<file path="config.mk">
export PLATFORM = asap7
export DESIGN_NAME = layered_video_mux_flat
export DESIGN_NICKNAME = d
export VERILOG_FILES = /design/src/rtl/layered_video_mux_if.sv /design/src/rtl/layered_video_mux.sv /design/src/flat_wrapper.sv
export SDC_FILE = /design/constraint.sdc
export NUM_CORES = 1
export LEC_CHECK = 0
export BUFFER_PORTS_ARGS = -buffer_cell BUFx3_ASAP7_75t_R
export CAP_MARGIN = 20
export CORE_AREA = 2 2 20 14.8
export CORNER = TC
export DETAILED_ROUTE_END_ITERATION = 10
export DIE_AREA = 0 0 22 16.8
export HOLD_SLACK_MARGIN = 10.0
export PLACE_DENSITY_LB_ADDON = 0.12
export RECOVER_POWER = 100
export SYNTH_ARGS = -nofsm -noshare
export SYNTH_HDL_FRONTEND = slang
export SYNTH_SLANG_ARGS = --single-unit
</file>
<file path="constraint.sdc">
# times in ps, capacitances in fF
create_clock -name clk -period 575 [get_ports clk]
set_input_delay 0 -clock clk [delete_from_list [all_inputs] [get_ports clk]]
set_output_delay 0 -clock clk [all_outputs]
set_load 1 [all_outputs]
</file>
<file path="src/rtl/layered_video_mux_if.sv">
// Pixel-path bundle between the object drawers (master) and the layered mux (slave).
// Signal names match the surrounding VGA path.
interface layered_video_mux_if #(
  parameter int unsigned NUM_LAYERS = 8,
  parameter int unsigned RGB_W      = 8
);
  localparam int unsigned IdxW = (NUM_LAYERS > 1) ? $clog2(NUM_LAYERS) : 1;

  logic [NUM_LAYERS-1:0]       layerDrawReq;
  logic [NUM_LAYERS*RGB_W-1:0] layerRGB;
  logic [NUM_LAYERS-1:0]       layerEnable;
  logic [NUM_LAYERS-1:0]       flashMask;
  logic [RGB_W-1:0]            bgRGB;
  logic                        startOfFrame;
  logic [RGB_W-1:0]            RGBOut;
  logic                        winnerValid;
  logic [IdxW-1:0]             winnerIdx;
  logic [NUM_LAYERS-1:0]       collisionFrame;
  logic                        flashPhase;

  modport master (
    output layerDrawReq, layerRGB, layerEnable, flashMask, bgRGB, startOfFrame,
    input  RGBOut, winnerValid, winnerIdx, collisionFrame, flashPhase
  );

  modport slave (
    input  layerDrawReq, layerRGB, layerEnable, flashMask, bgRGB, startOfFrame,
    output RGBOut, winnerValid, winnerIdx, collisionFrame, flashPhase
  );
endinterface

</file>
<file path="src/rtl/layered_video_mux.sv">
// Two-stage priority mux of sprite layers over a background, with colour-key transparency,
// frame-synchronous flashing and per-frame collision flags.
module layered_video_mux #(
  parameter int unsigned     NUM_LAYERS   = 8,
  parameter int unsigned     RGB_W        = 8,
  parameter logic [RGB_W-1:0] TRANSPARENT = 8'hFF,
  parameter int unsigned     FLASH_FRAMES = 16
) (
  input logic                 clk,
  input logic                 resetN,
  layered_video_mux_if.slave  bus
);
  localparam int unsigned IdxW = (NUM_LAYERS > 1) ? $clog2(NUM_LAYERS) : 1;
  localparam int unsigned CntW = (FLASH_FRAMES > 1) ? $clog2(FLASH_FRAMES) : 1;

  logic [NUM_LAYERS-1:0]       vis_d, vis_q;
  logic [NUM_LAYERS*RGB_W-1:0] rgb_q;
  logic [RGB_W-1:0]            bg_q;
  logic                        sof1_q;
  logic [RGB_W-1:0]            rgb_out_d, rgb_out_q;
  logic                        winner_valid_d, winner_valid_q;
  logic [IdxW-1:0]             winner_idx_d, winner_idx_q;
  logic [NUM_LAYERS-1:0]       hit;
  logic [NUM_LAYERS-1:0]       col_acc_d, col_acc_q;
  logic [NUM_LAYERS-1:0]       collision_frame_d, collision_frame_q;
  logic [CntW-1:0]             frame_cnt_d, frame_cnt_q;
  logic                        flash_phase_d, flash_phase_q;

  always_comb begin
    vis_d = '0;
    for (int i = 0; i < NUM_LAYERS; i++) begin
      vis_d[i] = bus.layerDrawReq[i] & bus.layerEnable[i]
               & (bus.layerRGB[i*RGB_W +: RGB_W] != TRANSPARENT)
               & ~(bus.flashMask[i] & flash_phase_q);
    end
  end

  always_comb begin
    frame_cnt_d   = frame_cnt_q;
    flash_phase_d = flash_phase_q;
    if (bus.startOfFrame) begin
      if (frame_cnt_q == CntW'(FLASH_FRAMES - 1)) begin
        frame_cnt_d   = '0;
        flash_phase_d = ~flash_phase_q;
      end else begin
        frame_cnt_d = frame_cnt_q + CntW'(1);
      end
    end
  end

  // Scan from the top down so the lowest visible index is the last writer.
  always_comb begin
    rgb_out_d      = bg_q;
    winner_valid_d = 1'b0;
    winner_idx_d   = '0;
    for (int i = NUM_LAYERS - 1; i >= 0; i--) begin
      if (vis_q[i]) begin
        rgb_out_d      = rgb_q[i*RGB_W +: RGB_W];
        winner_valid_d = 1'b1;
        winner_idx_d   = IdxW'(i);
      end
    end
  end

  // v & (v-1) is non-zero exactly when two or more layers are visible.
  always_comb begin
    hit = ((vis_q & (vis_q - NUM_LAYERS'(1))) != '0) ? vis_q : '0;
    if (sof1_q) begin
      collision_frame_d = col_acc_q;
      col_acc_d         = hit;
    end else begin
      collision_frame_d = collision_frame_q;
      col_acc_d         = col_acc_q | hit;
    end
  end

  always_ff @(posedge clk or negedge resetN) begin
    if (!resetN) begin
      vis_q             <= '0;
      rgb_q             <= '0;
      bg_q              <= '0;
      sof1_q            <= 1'b0;
      rgb_out_q         <= '0;
      winner_valid_q    <= 1'b0;
      winner_idx_q      <= '0;
      col_acc_q         <= '0;
      collision_frame_q <= '0;
      frame_cnt_q       <= '0;
      flash_phase_q     <= 1'b0;
    end else begin
      vis_q             <= vis_d;
      rgb_q             <= bus.layerRGB;
      bg_q              <= bus.bgRGB;
      sof1_q            <= bus.startOfFrame;
      rgb_out_q         <= rgb_out_d;
      winner_valid_q    <= winner_valid_d;
      winner_idx_q      <= winner_idx_d;
      col_acc_q         <= col_acc_d;
      collision_frame_q <= collision_frame_d;
      frame_cnt_q       <= frame_cnt_d;
      flash_phase_q     <= flash_phase_d;
    end
  end

  assign bus.RGBOut         = rgb_out_q;
  assign bus.winnerValid    = winner_valid_q;
  assign bus.winnerIdx      = winner_idx_q;
  assign bus.collisionFrame = collision_frame_q;
  assign bus.flashPhase     = flash_phase_q;
endmodule

</file>
<file path="src/flat_wrapper.sv">
// flat-port wrapper written by rule: the top's interface ports become plain ports
module layered_video_mux_flat 
#(
  parameter int unsigned     NUM_LAYERS   = 8,
  parameter int unsigned     RGB_W        = 8,
  parameter logic [RGB_W-1:0] TRANSPARENT = 8'hFF,
  parameter int unsigned     FLASH_FRAMES = 16
)
  (clk, resetN, bus_layerDrawReq, bus_layerRGB, bus_layerEnable, bus_flashMask, bus_bgRGB, bus_startOfFrame, bus_RGBOut, bus_winnerValid, bus_winnerIdx, bus_collisionFrame, bus_flashPhase);
  layered_video_mux_if #(.NUM_LAYERS(NUM_LAYERS), .RGB_W(RGB_W)) bus_i ();
  input logic clk;
  input logic resetN;
  input wire logic [$bits(bus_i.layerDrawReq)-1:0] bus_layerDrawReq;
  input wire logic [$bits(bus_i.layerRGB)-1:0] bus_layerRGB;
  input wire logic [$bits(bus_i.layerEnable)-1:0] bus_layerEnable;
  input wire logic [$bits(bus_i.flashMask)-1:0] bus_flashMask;
  input wire logic [$bits(bus_i.bgRGB)-1:0] bus_bgRGB;
  input wire logic [$bits(bus_i.startOfFrame)-1:0] bus_startOfFrame;
  output wire logic [$bits(bus_i.RGBOut)-1:0] bus_RGBOut;
  output wire logic [$bits(bus_i.winnerValid)-1:0] bus_winnerValid;
  output wire logic [$bits(bus_i.winnerIdx)-1:0] bus_winnerIdx;
  output wire logic [$bits(bus_i.collisionFrame)-1:0] bus_collisionFrame;
  output wire logic [$bits(bus_i.flashPhase)-1:0] bus_flashPhase;
  assign bus_i.layerDrawReq = bus_layerDrawReq;
  assign bus_i.layerRGB = bus_layerRGB;
  assign bus_i.layerEnable = bus_layerEnable;
  assign bus_i.flashMask = bus_flashMask;
  assign bus_i.bgRGB = bus_bgRGB;
  assign bus_i.startOfFrame = bus_startOfFrame;
  assign bus_RGBOut = bus_i.RGBOut;
  assign bus_winnerValid = bus_i.winnerValid;
  assign bus_winnerIdx = bus_i.winnerIdx;
  assign bus_collisionFrame = bus_i.collisionFrame;
  assign bus_flashPhase = bus_i.flashPhase;
  layered_video_mux #(.NUM_LAYERS(NUM_LAYERS), .RGB_W(RGB_W), .TRANSPARENT(TRANSPARENT), .FLASH_FRAMES(FLASH_FRAMES)) u_core (.clk(clk), .resetN(resetN), .bus(bus_i));
endmodule
</file>
==> results.yml <==
logic_synthesis:
  ys_seq_area_frac: 0.649
  netlist_instances: 373
  yosys-top-cells-area: "DFFASRHQNx1, OA21x2, OAI21x1, INVx1, NAND2x1"
  yosysWarnings: 1
  synthDominantCellAreaShare: 0.649
  ys_ff_latch: 114
  synth_top_cell_by_area: "DFFASRHQNx1"
  synth.distinct_cells: 25
  syn_avg_cell_area_um2: 0.179
  synthesis.area_um2: 66.6
critical_path:
  required_ps: 645
  cp_data_arrival_time_ps: 388
  cp-end-kind: "register"
  crit_path_start_kind: "register"
  path_max_fanout: 22
  criticalPathCategory: "reg -> reg"
route:
  drtPass1Iterations: 4
  wl_mm: 2.01
  ant_nets: 0
  drc: 0
  wl_per_cell_um: 1.95
  dr.first_iter.drc_count: 96
  num_vias: 5957
  viasPerCell: 5.76
floorplan:
  coreArea_um2: 223
  rows: 46
  start_util: 0.299
  fp.dieH_um: 16.8
  dieArea_um2: 370
  die_width_um: 22
  num_io_pins: 120
pwr:
  power.density_nw_per_um2: 6400
  leakagePower_nw: 76.7
  vdd_drop_max_mv: 1.81
sta:
  drv_slew: 0
  post-route-min-period_ps: 318
  post-route-period-util: 0.553
  timing.hold.ws_ps: -51.5
  finClkSkew_ps: 5.03
  setup_violations: 0
  max-slew-margin-rel: 0.181
  hold_viol_final: 48
  fmax_ghz: 3.14
  rsz0062_at_grt: "no"
  worstMarginPinSlew_ps: 262
  fin_setup_tns_ps: 0
cts:
  tritoncts: "built"
  root_buffer: "BUFx4"
  clkTransAtPathRegs_ps: 14
  cts_buffers: 17
  postCtsSetupBuffers: 0
  cts_buffer_depth: 2
  htreeDepth: 4
  cts_sinks: 114
  insertion_delay_ps: 83
finish:
  final_cell_mix: "BUFx2, DFFASRHQNx1, TIEHIx1, INVx1, OA21x2"
  final_common_cell: "BUFx2"
  drive_above_1_share: 0.568
  fin_area_um2: 111
  nNetsFinal: 1029
  diodes: 0
  area_growth_pct: 66.3
grt:
  grt_pass1_vias: 4981
  overflow: 0
  track_usage: 0.0616
  grt_pass1_wl_mm: 2.78
  grt_max_degree: 62
status:
  violations: "negative hold slack"
  status: "complete, but fails checks"
placed_design:
  portBuffers: 119
  hpwl_mm: 1.42
  place_congestion: 0.585
  postPlaceCellArea_um2: 83.7
flow_run:
  cap_violations: 0
hold_path:
  hold_class: "in -> reg"
[stage by stage]
| stage | utilization | cells | hold WS, ps | setup slack, ps | power (mW) |
|---|---|---|---|---|---|
| 3_5_place_dp | 0.376 | 686 | 4.23 | 265 | 0.405 |
| 4_1_cts | 0.448 | 861 | -82.6 | 262 | 0.701 |
| 5_1_grt | 0.497 | 1034 | -58.2 | 245 | 0.733 |
| 2_1_floorplan | - | 486 | -21.2 | 328 | 0.349 |
| 6_report | 0.497 | 1034 | -51.5 | 257 | 0.708 |
| 3_3_place_gp | 0.376 | 686 | 4.19 | 271 | 0.404 |
[layer usage]
layer  share of wire  wire length, µm  global-route usage  vias to the layer above
M6                 0                0                   0                        0
M2              0.40              800               0.141                     3302
M1                 -                -                   -                     2257
M4             0.095              192              0.0313                       85
M3              0.46              924               0.106                      313
M7                 0                0                   0                        -
M5             0.047               94              0.0273                        0
[worst paths after layout]
path | from | endpoint | slack, ps | depth (start not counted)
worst min-delay path | bus_layerEnable[0] | u_core.vis_q[0]$_DFF_PN0_ | -51 | 3
worst min register to register | u_core.col_acc_q[3]$_DFF_PN0_ | u_core.col_acc_q[3]$_DFF_PN0_ | 58 | 1
worst max register to register | u_core.vis_q[3]$_DFF_PN0_ | u_core.col_acc_q[0]$_DFF_PN0_ | 257 | 6
max in group asynchronous | resetN | u_core.rgb_q[51]$_DFF_PN0_ | 420 | 8
min in group asynchronous | resetN | u_core.rgb_q[50]$_DFF_PN0_ | 44 | 7
worst max-delay path | u_core.vis_q[3]$_DFF_PN0_ | u_core.col_acc_q[0]$_DFF_PN0_ | 257 | 6
[critical path: stages, from the launching register on]
cell and delay [ps]:
DFFASRHQNx1 53, BUFx2 62, AND4x1 70, OA211x2 36, AO21x2 20, AND3x1 41
OAI22x1 17
[cells in the mapped netlist]
cell type    number
AND2x2            9
AND3x1            6
AND3x4            1
AND4x1           16
AND4x2            1
AND5x1            8
AO21x1            6
AO21x2            1
AOI21x1           2
AOI22x1           7
BUFx2            13
BUFx3             1
BUFx6f            2
DFFASRHQNx1     114
INVx1            61
MAJx2             1
NAND2x1          27
OA211x2          17
OA21x2           32
OAI21x1          27
OAI22x1           7
OR3x1            10
TIEHIx1           1
XNOR2x2           2
XOR2x2            1
[layout make-up]
type,count,area [µm²]
clock inverter,5,0.408
sequential,114,43.2
tie,114,4.99
tap,92,2.68
inverter,61,2.67
multi-input combinational,181,19.2
fill,1222,112
clock buffer,26,5.02
timing repair buffer,441,32.5
[report_power, final]
group	total (mW)	internal [mW]	switching (mW)
Combinational	0.181	0.100	0.0802
Clock	0.279	0.181	0.0979
Sequential	0.248	0.227	0.0214
[cells by family (layout without fill, tap and decap cells)]
kind of cell / Yosys count / count (layout) / synth area share
XOR/XNOR: 3 / 3 / 0.00722
AO/OA/AOI/OAI: 99 / 99 / 0.170
adder cells (fa/ha/maj): 1 / 1 / 0.00197
other: 1 / 114 / 0.000657
flip-flops: 114 / 114 / 0.649
AND/OR/NAND/NOR: 78 / 78 / 0.112
buffers and inverters: 77 / 533 / 0.0600
[registers in the layout, summed over array words and instances, names as in the netlist]
signal,flops
u_core.bus.flashPhase,1
u_core.frame_cnt_q,4
u_core.bus.winnerValid,1
u_core.bus.RGBOut,8
u_core.col_acc_q,8
u_core.bg_q,8
u_core.vis_q,8
u_core.bus.collisionFrame,8
u_core.rgb_q,64
u_core.sof1_q,1
u_core.bus.winnerIdx,3
[what timing repair did]
action	in CTS	in global routing
hold buffers	144	173
endpoints found under the hold margin	138	136
gates resized for setup	0	0
No activity file was read; power rests on OpenSTA's default activity.
